`config.mk`:
```
export PLATFORM = asap7
export DESIGN_NAME = dmem_bytelane_sync
export DESIGN_NICKNAME = d
export VERILOG_FILES = /design/src/rtl/dmem_bytelane_sync.sv
export SDC_FILE = /design/constraint.sdc
export NUM_CORES = 1
export LEC_CHECK = 0
export BUFFER_PORTS_ARGS = -buffer_cell BUFx2_ASAP7_75t_R
export CAP_MARGIN = 20
export CORE_MARGIN = 1.5
export CORE_UTILIZATION = 60
export CORNER = BC
export CTS_BUF_LIST = BUFx2_ASAP7_75t_R
export DETAILED_ROUTE_END_ITERATION = 7
export GPL_ROUTABILITY_DRIVEN = 0
export PLACE_DENSITY = 0.91
export SLEW_MARGIN = 10
export SYNTH_ARGS = -nofsm -noshare
export SYNTH_HDL_FRONTEND = slang
export SYNTH_SLANG_ARGS = --single-unit
```
`constraint.sdc`:
```
# times in ps, capacitances in fF
create_clock -name clk -period 540 [get_ports clk]
set_clock_uncertainty 20 [all_clocks]
set_input_delay 162 -clock clk [delete_from_list [all_inputs] [get_ports clk]]
set_output_delay 162 -clock clk [all_outputs]
set_load 10 [all_outputs]
```
`src/rtl/dmem_bytelane_sync.sv`:
```
`default_nettype none
// ============================================================================
//  Module   : dmem_bytelane_sync
//  Purpose  : Single-port MIPS data memory with byte/half/word access,
//             little-endian byte lanes and sign/zero-extended loads.
//             - Synchronous read with a one-cycle rvalid strobe.
//             - Misaligned, reserved-size and out-of-range requests raise err.
//             - An optional post-reset sweep clears the array, which has no
//               reset of its own.
//  Ports    : clk, rst_n (async, active-low)
//             req/we/size/uns/addr/wdata : request channel
//             ready : accepting requests (FSM idle)
//             rvalid/rdata : load response; rdata is 0 when rvalid is low
//             err : illegal-request pulse, one cycle after acceptance
//             ld_cnt/st_cnt/err_cnt : only when DMEM_STATS_EN is defined
//  Options  : `define DMEM_STATS_EN adds the access counters.
//  Revision : 1.0 - initial release
// ============================================================================
module dmem_bytelane_sync #(
    parameter int DEPTH          = 32,
    parameter int ADDR_W         = 32,
    parameter int CLEAR_ON_RESET = 1
) (
    input  logic              clk,
    input  logic              rst_n,
    input  logic              req,
    input  logic              we,
    input  logic [1:0]        size,
    input  logic              uns,
    input  logic [ADDR_W-1:0] addr,
    input  logic [31:0]       wdata,
    output logic              ready,
    output logic              rvalid,
    output logic [31:0]       rdata,
    output logic              err
`ifdef DMEM_STATS_EN
    ,
    output logic [31:0]       ld_cnt,
    output logic [31:0]       st_cnt,
    output logic [31:0]       err_cnt
`endif
);

    localparam int         IDX_W    = $clog2(DEPTH);
    localparam logic [IDX_W-1:0] LAST_IDX = IDX_W'(DEPTH - 1);

    localparam logic [0:0] ST_IDLE  = 1'b0;
    localparam logic [0:0] ST_CLEAR = 1'b1;
    localparam logic [0:0] ST_RESET = (CLEAR_ON_RESET != 0) ? ST_CLEAR : ST_IDLE;

    logic [31:0]      mem [DEPTH];

    logic [0:0]       r_state;
    logic [0:0]       w_state_nxt;
    logic [IDX_W-1:0] r_clr_idx;

    logic             r_rvalid;
    logic             r_err;
    logic             r_ld_ok;
    logic [1:0]       r_size;
    logic             r_uns;
    logic [1:0]       r_lane;
    logic [31:0]      r_rword;

    logic             w_accept;
    logic             w_illegal;
    logic             w_wr;
    logic             w_rd;
    logic [IDX_W-1:0] w_idx;
    logic [3:0]       w_be;
    logic [31:0]      w_wd;
    logic [31:0]      w_sh;

    // ---------------------------------------------------------------- FSM
    always_ff @(posedge clk or negedge rst_n) begin
        if (!rst_n) begin
            r_state <= ST_RESET;
        end else begin
            r_state <= w_state_nxt;
        end
    end

    always_comb begin
        w_state_nxt = r_state;
        case (r_state)
            ST_CLEAR: if (r_clr_idx == LAST_IDX) w_state_nxt = ST_IDLE;
            default:  w_state_nxt = ST_IDLE;
        endcase
    end

    always_comb begin
        ready = (r_state == ST_IDLE);
    end

    always_ff @(posedge clk or negedge rst_n) begin
        if (!rst_n) begin
            r_clr_idx <= '0;
        end else if (r_state == ST_CLEAR) begin
            r_clr_idx <= (r_clr_idx == LAST_IDX) ? '0 : r_clr_idx + 1'b1;
        end
    end

    // ------------------------------------------------- request decode
    assign w_accept = req && ready;
    assign w_idx    = addr[IDX_W+1:2];

    // The range check uses the full word index, so high address bits that
    // do not reach the array still make the access illegal.
    always_comb begin
        w_illegal = 1'b0;
        if (size == 2'b11)                             w_illegal = 1'b1;
        if (size == 2'b01 && addr[0])                  w_illegal = 1'b1;
        if (size == 2'b10 && addr[1:0] != 2'b00)       w_illegal = 1'b1;
        if (64'(addr[ADDR_W-1:2]) >= 64'(DEPTH))       w_illegal = 1'b1;
    end

    assign w_wr = w_accept && we  && !w_illegal;
    assign w_rd = w_accept && !we && !w_illegal;

    // Store data is replicated across lanes; the byte enables pick the lanes.
    always_comb begin
        case (size)
            2'b00: begin
                w_be = 4'b0001 << addr[1:0];
                w_wd = {4{wdata[7:0]}};
            end
            2'b01: begin
                w_be = addr[1] ? 4'b1100 : 4'b0011;
                w_wd = {2{wdata[15:0]}};
            end
            default: begin
                w_be = 4'b1111;
                w_wd = wdata;
            end
        endcase
    end

    // ------------------------------------------------------------ array
    always_ff @(posedge clk) begin
        if (r_state == ST_CLEAR) begin
            mem[r_clr_idx] <= '0;
        end else if (w_wr) begin
            for (int b = 0; b < 4; b++) begin
                if (w_be[b]) mem[w_idx][8*b +: 8] <= w_wd[8*b +: 8];
            end
        end
        if (w_rd) begin
            r_rword <= mem[w_idx];
        end
    end

    // ------------------------------------------------------ response
    always_ff @(posedge clk or negedge rst_n) begin
        if (!rst_n) begin
            r_rvalid <= 1'b0;
            r_err    <= 1'b0;
            r_ld_ok  <= 1'b0;
            r_size   <= 2'b00;
            r_uns    <= 1'b0;
            r_lane   <= 2'b00;
        end else begin
            r_rvalid <= w_accept && !we;
            r_err    <= w_accept && w_illegal;
            r_ld_ok  <= w_rd;
            if (w_rd) begin
                r_size <= size;
                r_uns  <= uns;
                r_lane <= addr[1:0];
            end
        end
    end

    // Lane extraction and extension happen after the registered word, so
    // rdata is forced to zero whenever no legal load is being returned.
    always_comb begin
        w_sh  = r_rword >> {r_lane, 3'b000};
        rdata = '0;
        if (r_ld_ok) begin
            case (r_size)
                2'b00:   rdata = r_uns ? {24'h0, w_sh[7:0]}  : {{24{w_sh[7]}},  w_sh[7:0]};
                2'b01:   rdata = r_uns ? {16'h0, w_sh[15:0]} : {{16{w_sh[15]}}, w_sh[15:0]};
                default: rdata = r_rword;
            endcase
        end
    end

    assign rvalid = r_rvalid;
    assign err    = r_err;

`ifdef DMEM_STATS_EN
    // ---------------------------------------------------- statistics
    always_ff @(posedge clk or negedge rst_n) begin
        if (!rst_n) begin
            ld_cnt  <= '0;
            st_cnt  <= '0;
            err_cnt <= '0;
        end else begin
            if (w_rd)                  ld_cnt  <= ld_cnt + 32'd1;
            if (w_wr)                  st_cnt  <= st_cnt + 32'd1;
            if (w_accept && w_illegal) err_cnt <= err_cnt + 32'd1;
        end
    end
`endif

endmodule
`default_nettype wire

```
==> impl_metrics.json, run 1 <==
{
  "outcome": "finished clean",
  "sequentialPowerShare": 0.582,
  "p_int_uw": 3770,
  "die_w_um": 39.4,
  "drv_slew": 0,
  "grt.overflow.total": 0,
  "synthFlopType": "DFFHQNx1",
  "area_growth_pct": 1.48,
  "synth.most_common_cell": "DFFHQNx1",
  "grtUsageTotal": 0.133,
  "r2r_end": "mem[5][2]",
  "netlist_top_cells_count": "DFFHQNx1, OR3x1, NAND2x1, AND3x1, OAI21x1",
  "fin_area_um2": 808,
  "p_leak_uw": 0.566,
  "vias": 58100,
  "clockBufferDepth": 3,
  "postSynthAreaPerCell_um2": 0.126,
  "clock_sinks": 1070,
  "yosysTopAreaCellShare": 0.387,
  "fmax_mhz": 1930,
  "antenna_cells": 0,
  "fin_crit_ps": 519,
  "finish.utilization": 0.613,
  "rr_worst_depth": 7,
  "r2r_start": "r_state",
  "p_sw_frac": 0.256,
  "cp_max_fo": 17,
  "async_flop_share": 0.0131,
  "root_buffer": "BUFx2",
  "yosys_warnings": 1,
  "wl_per_cell_um": 2.68,
  "port_buffers": 105,
  "m4_length_um": 3130,
  "drc_errors": 0,
  "vias_per_cell": 8.77,
  "firstDrtPassIters": 5,
  "synth_cells": 6316,
  "p_sw_uw": 1300,
  "first_global_vias": 50900,
  "drive_above_1_share": 0.215,
  "drt-total-wl_um": 17800,
  "tritoncts": "done",
  "synth_largest_area_cell": "DFFHQNx1",
  "path_class": "reg -> out",
  "synth-seq-cells": 1070,
  "finalHoldViolCount": 0,
  "cp-end-kind": "output pin",
  "wl_m2_um": 5460,
  "period_share": 0.962,
  "grt_max_degree": 85,
  "crit_path_end": "rdata[31]",
  "powerDensity_nw_per_um2": 6270,
  "maxSlewHeadroom": 0.149,
  "fp.coreArea_um2": 1320,
  "worst_ir_drop_vdd_mv": 2.14,
  "synth_area_um2": 796,
  "die_y_um": 39.4,
  "pwr-share-clk": 0.343,
  "ff2ff_setup_slack_ps": 127,
  "startpoint_type": "register",
  "m3_length_um": 8730,
  "p_comb_frac": 0.076,
  "arrival_ps": 337,
  "min_path_type": "reg -> reg",
  "initial_core_util": 0.604,
  "io_pins": 106,
  "detail_route.iter0.violations": 1942,
  "synthTopCellsByArea": "DFFHQNx1, OR3x1, OAI21x1",
  "h-tree-depth": 4,
  "finalSetupViolCount": 0,
  "cts_buffers": 177,
  "ant_nets": 0,
  "dieArea_um2": 1550,
  "nNetsFinal": 6257,
  "cp-startpoint": "r_lane[0]",
  "clk_latency_ps": 106,
  "synth_cell_type_count": 31,
  "hpwl_um": 11900,
  "max_slew.worst_pin.slew_ps": 272,
  "ys_seq_area_frac": 0.394,
  "clkTransAtPathRegs_ps": 20,
  "grt_pass1_wl_um": 27200,
  "fin_tns_setup_ps": 0,
  "cap_violations": 0,
  "dpl_cell_area_um2": 787,
  "rows": 134,
  "crit_required_ps": 358
}
[layout by cell type, fill, tap and decap left out, drive strengths merged, types with 3 or more instances in the layout]
cell and n:
AO21 240, INV 561, DFFASRHQN 14, AOI21 460, OAI22 4, XNOR2 3
NAND2 606, OR2 37, OR3 756, AND2 24, NOR2 135, AND3 550
DFFHQN 1056, OR5 3, AO31 4, AND4 72, OA31 4, OA21 103
OA211 533, BUF 552, OAI21 546, OR4 16, TIEHI 14
[metal layers]
metal	GRT usage	vias up	part of all wire
M1	-	21600	-
M2	0.306	31000	0.31
M3	0.269	5062	0.49
M4	0.0460	498	0.18
M5	0.0254	6	0.026
M6	0	0	0.00045
M7	0	-	0
[through the flow]
| stage | power [uW] | std cells | hold WS, ps | setup WS (ps) |
|---|---|---|---|---|
| 6_report | 5070 | 6633 | 14.6 | 20.8 |
| 5_1_grt | 5160 | 6633 | 15.3 | -2.18 |
| 3_3_place_gp | 3440 | 6341 | 14.2 | 28.3 |
| 4_1_cts | 5040 | 6631 | 14.6 | 2.70 |
| 2_1_floorplan | 3390 | 6329 | 13.3 | 102 |
| 3_5_place_dp | 3440 | 6341 | 14.6 | 22.3 |
[cell families after synthesis]
family / after synthesis / share of synthesized area
XOR/XNOR: 4 / 0.000806
buffers and inverters: 1146 / 0.0900
AO/OA/AOI/OAI: 1894 / 0.268
other: 1 / 0.0000550
flip-flops: 1070 / 0.394
AND/OR/NAND/NOR: 2201 / 0.247
[state kept, by name, indices dropped and copies added (netlist names)]
| name | flops |
|---|---|
| r_clr_idx | 5 |
| mem | 1024 |
| rvalid | 1 |
| r_uns | 1 |
| r_size | 2 |
| r_ld_ok | 1 |
| r_rword | 32 |
| r_state | 1 |
| err | 1 |
| r_lane | 2 |
[how the worst min path moves through the flow]
| stage | startpoint | end | depth (start not counted) |
|---|---|---|---|
| 2_1_floorplan | mem[7][11] | mem[7][11] | 1 |
| 5_1_grt | mem[21][24] | mem[21][24] | 1 |
| 3_3_place_gp | mem[7][11] | mem[7][11] | 1 |
| 4_1_cts | mem[5][30] | mem[5][30] | 1 |
| 6_report | mem[5][30] | mem[5][30] | 1 |
| 3_5_place_dp | mem[5][30] | mem[5][30] | 1 |
[power groups by stage]
| stage | sequential [uW] | clock (uW) | combinational (uW) |
|---|---|---|---|
| floorplan | 3070 | 0 | 317 |
| global placement | 3070 | 0 | 373 |
| detailed placement | 3070 | 0 | 375 |
| CTS | 2950 | 1720 | 376 |
| global route | 2940 | 1820 | 391 |
| finish | 2950 | 1740 | 383 |
[critical path: stages, from the launching register on]
cell	delay, ps
DFFASRHQNx1	48
BUFx3	20
INVx3	16
OR3x1	24
OA21x2	13
OR3x1	26
AO21x2	29
OA21x2	17
NOR2x1	7
BUFx2	27
[layout make-up]
| type | instances | area (um2) |
|---|---|---|
| fillers | 5931 | 509 |
| multi-input cells | 4100 | 411 |
| flip-flops and latches | 1070 | 313 |
| repair buffers | 296 | 29.0 |
| inverters | 527 | 23.2 |
| clock buffers | 256 | 18.7 |
| well taps | 336 | 9.80 |
| clock inverters | 34 | 2.07 |
| tie cells | 14 | 0.612 |
[timing repair]
item | CTS | global route
endpoints found under the hold margin | 0 | 0
setup endpoints to repair | 16 | 23
hold buffers | 0 | 0
setup buffers | 0 | 1
gates cloned | 0 | 1
resized for setup | 3 | 13
pin swaps | 0 | 1
Note: power is estimated with default switching activity, not from simulation.
==> run 2: changes to the inputs <==
--- a/config.mk
+++ b/config.mk
@@ -13,6 +13,7 @@
 export CTS_BUF_LIST = BUFx2_ASAP7_75t_R
 export DETAILED_ROUTE_END_ITERATION = 7
 export GPL_ROUTABILITY_DRIVEN = 0
+export MAX_ROUTING_LAYER = M5
 export PLACE_DENSITY = 0.91
 export SLEW_MARGIN = 10
 export SYNTH_ARGS = -nofsm -noshare
==> impl_metrics.json, run 2 (synthesis results as in run 1) <==
{
  "outcome": "finished clean",
  "p_leak_uw": 0.567,
  "die_w_um": 39.4,
  "first_global_vias": 51000,
  "cp-end-kind": "output pin",
  "clock_sinks": 1070,
  "tritoncts": "done",
  "cts_buffers": 178,
  "path_class": "reg -> out",
  "hpwl_um": 11900,
  "detail_route.iter0.violations": 1762,
  "layout_commonest_cell": "DFFHQNx1",
  "drc_errors": 0,
  "dieArea_um2": 1550,
  "antenna_cells": 0,
  "vias_per_cell": 8.68,
  "postCtsHoldBufs": 0,
  "largest_reg_flops": 1024,
  "firstDrtPassIters": 4,
  "multi_input_area_um2": 411,
  "clkTransAtPathRegs_ps": 19,
  "port_buffers": 105,
  "nNetsFinal": 6259,
  "max_slew.worst_pin.slew_ps": 177,
  "seq_area_um2": 313,
  "fp.coreArea_um2": 1320,
  "top_register": "mem",
  "area_growth_pct": 1.61,
  "layout_common_cells": "DFFHQNx1, OR3x1, NAND2x1, AND3x1, OAI21x1",
  "p_comb_frac": 0.075,
  "stdcell_count": 6647,
  "cap_violations": 0,
  "ant_nets": 0,
  "rsz0062_at_grt": "true",
  "p_int_uw": 3770,
  "root_buffer": "BUFx2",
  "vias": 57700,
  "reg.largest.list": "mem: 1024 flops, r_rword: 32 flops, r_clr_idx: 5 flops",
  "wl_per_cell_um": 2.68,
  "cp_max_fo": 30,
  "dp.cells": 6341,
  "drive_above_1_share": 0.217,
  "worst_ir_drop_vdd_mv": 2.29,
  "maxSlewHeadroom": 0.446,
  "p_sw_uw": 1320,
  "clk_latency_ps": 109,
  "rows": 134,
  "p_sw_frac": 0.259,
  "period_share": 0.971,
  "grt_pass1_wl_um": 27200,
  "fin_crit_ps": 524,
  "die_y_um": 39.4,
  "initial_core_util": 0.604,
  "io_pins": 106,
  "min_path_type": "reg -> reg",
  "drv_slew": 0,
  "arrival_ps": 342,
  "grtUsageTotal": 0.173,
  "powerDensity_nw_per_um2": 6290,
  "drt-total-wl_um": 17800,
  "grt.overflow.total": 0,
  "fmax_mhz": 1910,
  "sequentialPowerShare": 0.579,
  "finalSetupViolCount": 0,
  "pwr-share-clk": 0.346,
  "clockBufferDepth": 3,
  "grt_max_degree": 117,
  "finalHoldViolCount": 0,
  "h-tree-depth": 4,
  "startpoint_type": "register",
  "crit_required_ps": 358,
  "fin_hold_ws_ps": 14.5,
  "fillers": 5921
}
## run 2: per-stage QoR
step | area, um2 | TNS (ps) | power, uW | util | worst slack, ps
final | 809 | 0 | 5090 | 0.614 | 15.7
after global routing | 809 | -7.29 | 5180 | 0.614 | -2.51
after CTS | 808 | 0 | 5060 | 0.614 | 4.73
after detailed placement | 787 | 0 | 3440 | 0.597 | 22.9
after global placement | 787 | 0 | 3440 | 0.597 | 25.8
after floorplan | 797 | 0 | 3390 | - | 102
## run 2: final timing paths
path | startpoint | to | slack, ps | cells after the start
worst max-delay path | r_lane[0] | rdata[14] | 16 | 8
worst min-delay path | mem[5][4] | mem[5][4] | 15 | 1
worst max register to register | r_state | mem[3][20] | 133 | 7
worst min register to register | mem[5][4] | mem[5][4] | 15 | 1
max in group asynchronous | rst_n | r_state | 420 | 1
min in group asynchronous | rst_n | r_ld_ok | 35 | 1
## run 2: critical path, stage by stage (launching register included)
cell	delay, ps
DFFASRHQNx1	58
BUFx5	36
NAND2x1	16
OA211x2	22
AOI21x1	7
OR3x1	21
OA211x2	29
NOR2x1	9
BUFx2	28
## run 2: cell type report
| class | count | area share |
|---|---|---|
| Clock inverter | 48 | 0.00361 |
| Multi-Input combinational cell | 4100 | 0.508 |
| Sequential cell | 1070 | 0.387 |
| Clock buffer | 255 | 0.0230 |
| Tie cell | 14 | 0.000757 |
| Timing Repair Buffer | 297 | 0.0361 |
| Inverter | 527 | 0.0287 |
| Tap cell | 336 | 0.0121 |
## run 2: power by group through the flow
stage,Sequential (uW),Clock [uW],Combinational [uW]
finish,2950,1760,380
global route,2940,1850,389
CTS,2950,1740,373
detailed placement,3070,0,373
global placement,3070,0,371
floorplan,3070,0,317
## run 2: routing by layer
| metal | global-route usage | wire length (um) | up-vias |
|---|---|---|---|
| M7 | - | 0 | - |
| M6 | - | 0 | 0 |
| M5 | 0.0306 | 557 | 0 |
| M4 | 0.0409 | 3040 | 499 |
| M3 | 0.268 | 8660 | 5008 |
| M2 | 0.309 | 5520 | 30600 |
| M1 | - | - | 21600 |
## run 2: repair_timing
| action | 4_1_cts | 5_1_grt |
|---|---|---|
| setup buffers | 1 | 1 |
| gates cloned | 1 | 0 |
| pin swaps | 1 | 1 |
| endpoints found under the setup margin | 24 | 23 |
| resized for setup | 4 | 18 |
==> run 3: changes to the inputs <==
==> config.mk (replaced) <==
export PLATFORM = asap7
export DESIGN_NAME = dmem_bytelane_sync
export DESIGN_NICKNAME = d
export VERILOG_FILES = /design/src/rtl/dmem_bytelane_sync.sv
export SDC_FILE = /design/constraint.sdc
export NUM_CORES = 1
export LEC_CHECK = 0
export BUFFER_PORTS_ARGS = -buffer_cell BUFx4_ASAP7_75t_R
export CAP_MARGIN = 20
export CORE_MARGIN = 1.5
export CORE_UTILIZATION = 60
export CORNER = BC
export CTS_BUF_LIST = BUFx16f_ASAP7_75t_R
export DETAILED_ROUTE_END_ITERATION = 7
export GPL_ROUTABILITY_DRIVEN = 0
export MAX_ROUTING_LAYER = M5
export PLACE_DENSITY = 0.91
export SYNTH_ARGS = -nofsm -noshare
export SYNTH_HDL_FRONTEND = slang
export SYNTH_SLANG_ARGS = --single-unit
==> impl_metrics.json, run 3 (synthesis results as in run 1) <==
{
  "outcome": "finished clean",
  "grtUsageTotal": 0.171,
  "finalHoldViolCount": 0,
  "vias_per_cell": 8.88,
  "clk_latency_ps": 72,
  "worst_ir_drop_vdd_mv": 3.63,
  "nNetsFinal": 6123,
  "min_path_type": "reg -> reg",
  "hpwl_um": 11900,
  "largest_reg_flops": 1024,
  "maxSlewHeadroom": 0.0907,
  "root_buffer": "BUFx16f",
  "p_int_uw": 4160,
  "cts_buffers": 52,
  "cp_max_fo": 16,
  "p_total_uw": 5440,
  "grt_max_degree": 126,
  "startpoint_type": "register",
  "drive_above_1_share": 0.188,
  "fin_crit_ps": 507,
  "pwr-share-clk": 0.385,
  "grt.overflow.total": 0,
  "wl_m2_um": 5630,
  "rsz0062_at_grt": "false",
  "initial_core_util": 0.604,
  "dieArea_um2": 1550,
  "clock_sinks": 1070,
  "top_register": "mem",
  "m3_length_um": 8920,
  "drv_slew": 0,
  "cp.buffers_inverters": 2,
  "fin_tns_setup_ps": 0,
  "critPathMaxStageDelay_ps": 45,
  "p_sw_uw": 1280,
  "cap_violations": 0,
  "p_sw_frac": 0.236,
  "sequentialPowerShare": 0.543,
  "powerDensity_nw_per_um2": 6710,
  "fin_hold_ws_ps": 14.5,
  "wl_per_cell_um": 2.75,
  "antenna_cells": 0,
  "arrival_ps": 325,
  "fin_area_um2": 811,
  "period_share": 0.939,
  "path_class": "reg -> out",
  "ant_nets": 0,
  "postCtsHoldBufs": 0,
  "fmax_mhz": 1970,
  "io_pins": 106,
  "area_growth_pct": 1.86,
  "dr.max_layer_used": "M5",
  "finalSetupViolCount": 0,
  "vias": 57100,
  "rows": 134,
  "crit_slowest_cell": "AO21x1",
  "clkTransAtPathRegs_ps": 20,
  "critPathTopFamily": "compound AO/OA/AOI/OAI gates",
  "h-tree-depth": 2,
  "stdcell_count": 6430,
  "drt-total-wl_um": 17700,
  "dpl_cell_area_um2": 789,
  "first_global_vias": 50000,
  "die_w_um": 39.4,
  "clockBufferDepth": 3,
  "tritoncts": "done",
  "worstPathCellList": "INVx1 > OA211x2 > AO21x1 > NAND2x1 > AO21x1 > OA21x2 > NOR2x1 > BUFx4",
  "port_buffers": 105,
  "p_comb_frac": 0.072,
  "layout_commonest_cell": "DFFHQNx1",
  "max_slew.worst_pin.slew_ps": 291,
  "m4_length_um": 2710,
  "firstDrtPassIters": 6,
  "drc_errors": 0,
  "p_leak_uw": 0.576,
  "cp-end-kind": "output pin",
  "fp.coreArea_um2": 1320,
  "reg.largest.list": "mem: 1024 flops, r_rword: 32 flops, r_clr_idx: 5 flops",
  "layout_common_cells": "DFFHQNx1, OR3x1, NAND2x1, AND3x1, OAI21x1",
  "dp.cells": 6334,
  "grt_pass1_wl_um": 27100,
  "crit_top_cell": "AO21x1",
  "detail_route.iter0.violations": 1973,
  "die_y_um": 39.4,
  "crit_required_ps": 358
}
run 3: changes by cell type in the layout (fill, tap and decap cells not counted), moves of 2 or more:
| cell | change |
|---|---|
| AO21x2 | -2 |
| BUFx16f | +58 |
| BUFx2 | -343 |
| BUFx3 | -24 |
| BUFx4 | +104 |
| INVx1 | +6 |
| INVx2 | -24 |
| INVx3 | +2 |
| INVx5 | +4 |
run 3: layer usage:
| layer | vias up | global-route usage |
|---|---|---|
| M3 | 4835 | 0.276 |
| M7 | - | - |
| M1 | 21200 | - |
| M4 | 339 | 0.0240 |
| M5 | 0 | 0.0213 |
| M6 | 0 | - |
| M2 | 30700 | 0.315 |
run 3: worst reg2reg max path: cells and delay by family, from the launching register on:
family                 cells  stage delay, ps
and+or+nand+nor            3             172
AOI/OAI and AO/OA          3              70
buffers and inverters      2              50
DFF                        1              77
run 3: layout make-up:
cell class	instances	area, um2
Timing Repair Buffer	288	31.2
Multi-Input combinational cell	4099	411
Clock inverter	38	3.09
Tap cell	336	9.80
Tie cell	14	0.612
Inverter	527	23.2
Clock buffer	58	18.6
Fill cell	5846	506
Sequential cell	1070	313
run 3: what timing repair did:
item                                   in CTS  in global routing
resized for setup                           0                  1
setup buffers                               0                  0
setup endpoints to repair                   0                 16
endpoints found under the hold margin       0                  0
run 3: final timing paths:
path | start | endpoint | slack (ps) | cells after the start
max | r_lane[1] | rdata[22] | 33 | 8
min | mem[5][13] | mem[5][13] | 15 | 1
max reg2reg | r_state | mem[18][8] | 137 | 8
min reg2reg | mem[5][13] | mem[5][13] | 15 | 1
max in group asynchronous | rst_n | r_state | 395 | 1
min in group asynchronous | rst_n | r_size[1] | 72 | 1
run 3: power groups by stage:
stage	clock network, uW	registers [uW]	logic [uW]
floorplan	0	3070	317
global placement	0	3070	380
detailed placement	0	3070	381
CTS	2080	2960	382
global route	2160	2950	399
finish	2100	2960	390
run 3: per-stage QoR:
stage	utilization	setup WS, ps
final	0.616	33.1
after global routing	0.616	18.5
after CTS	0.616	5.55
after detailed placement	0.599	21.7
after global placement	0.599	24.7
after floorplan	-	102
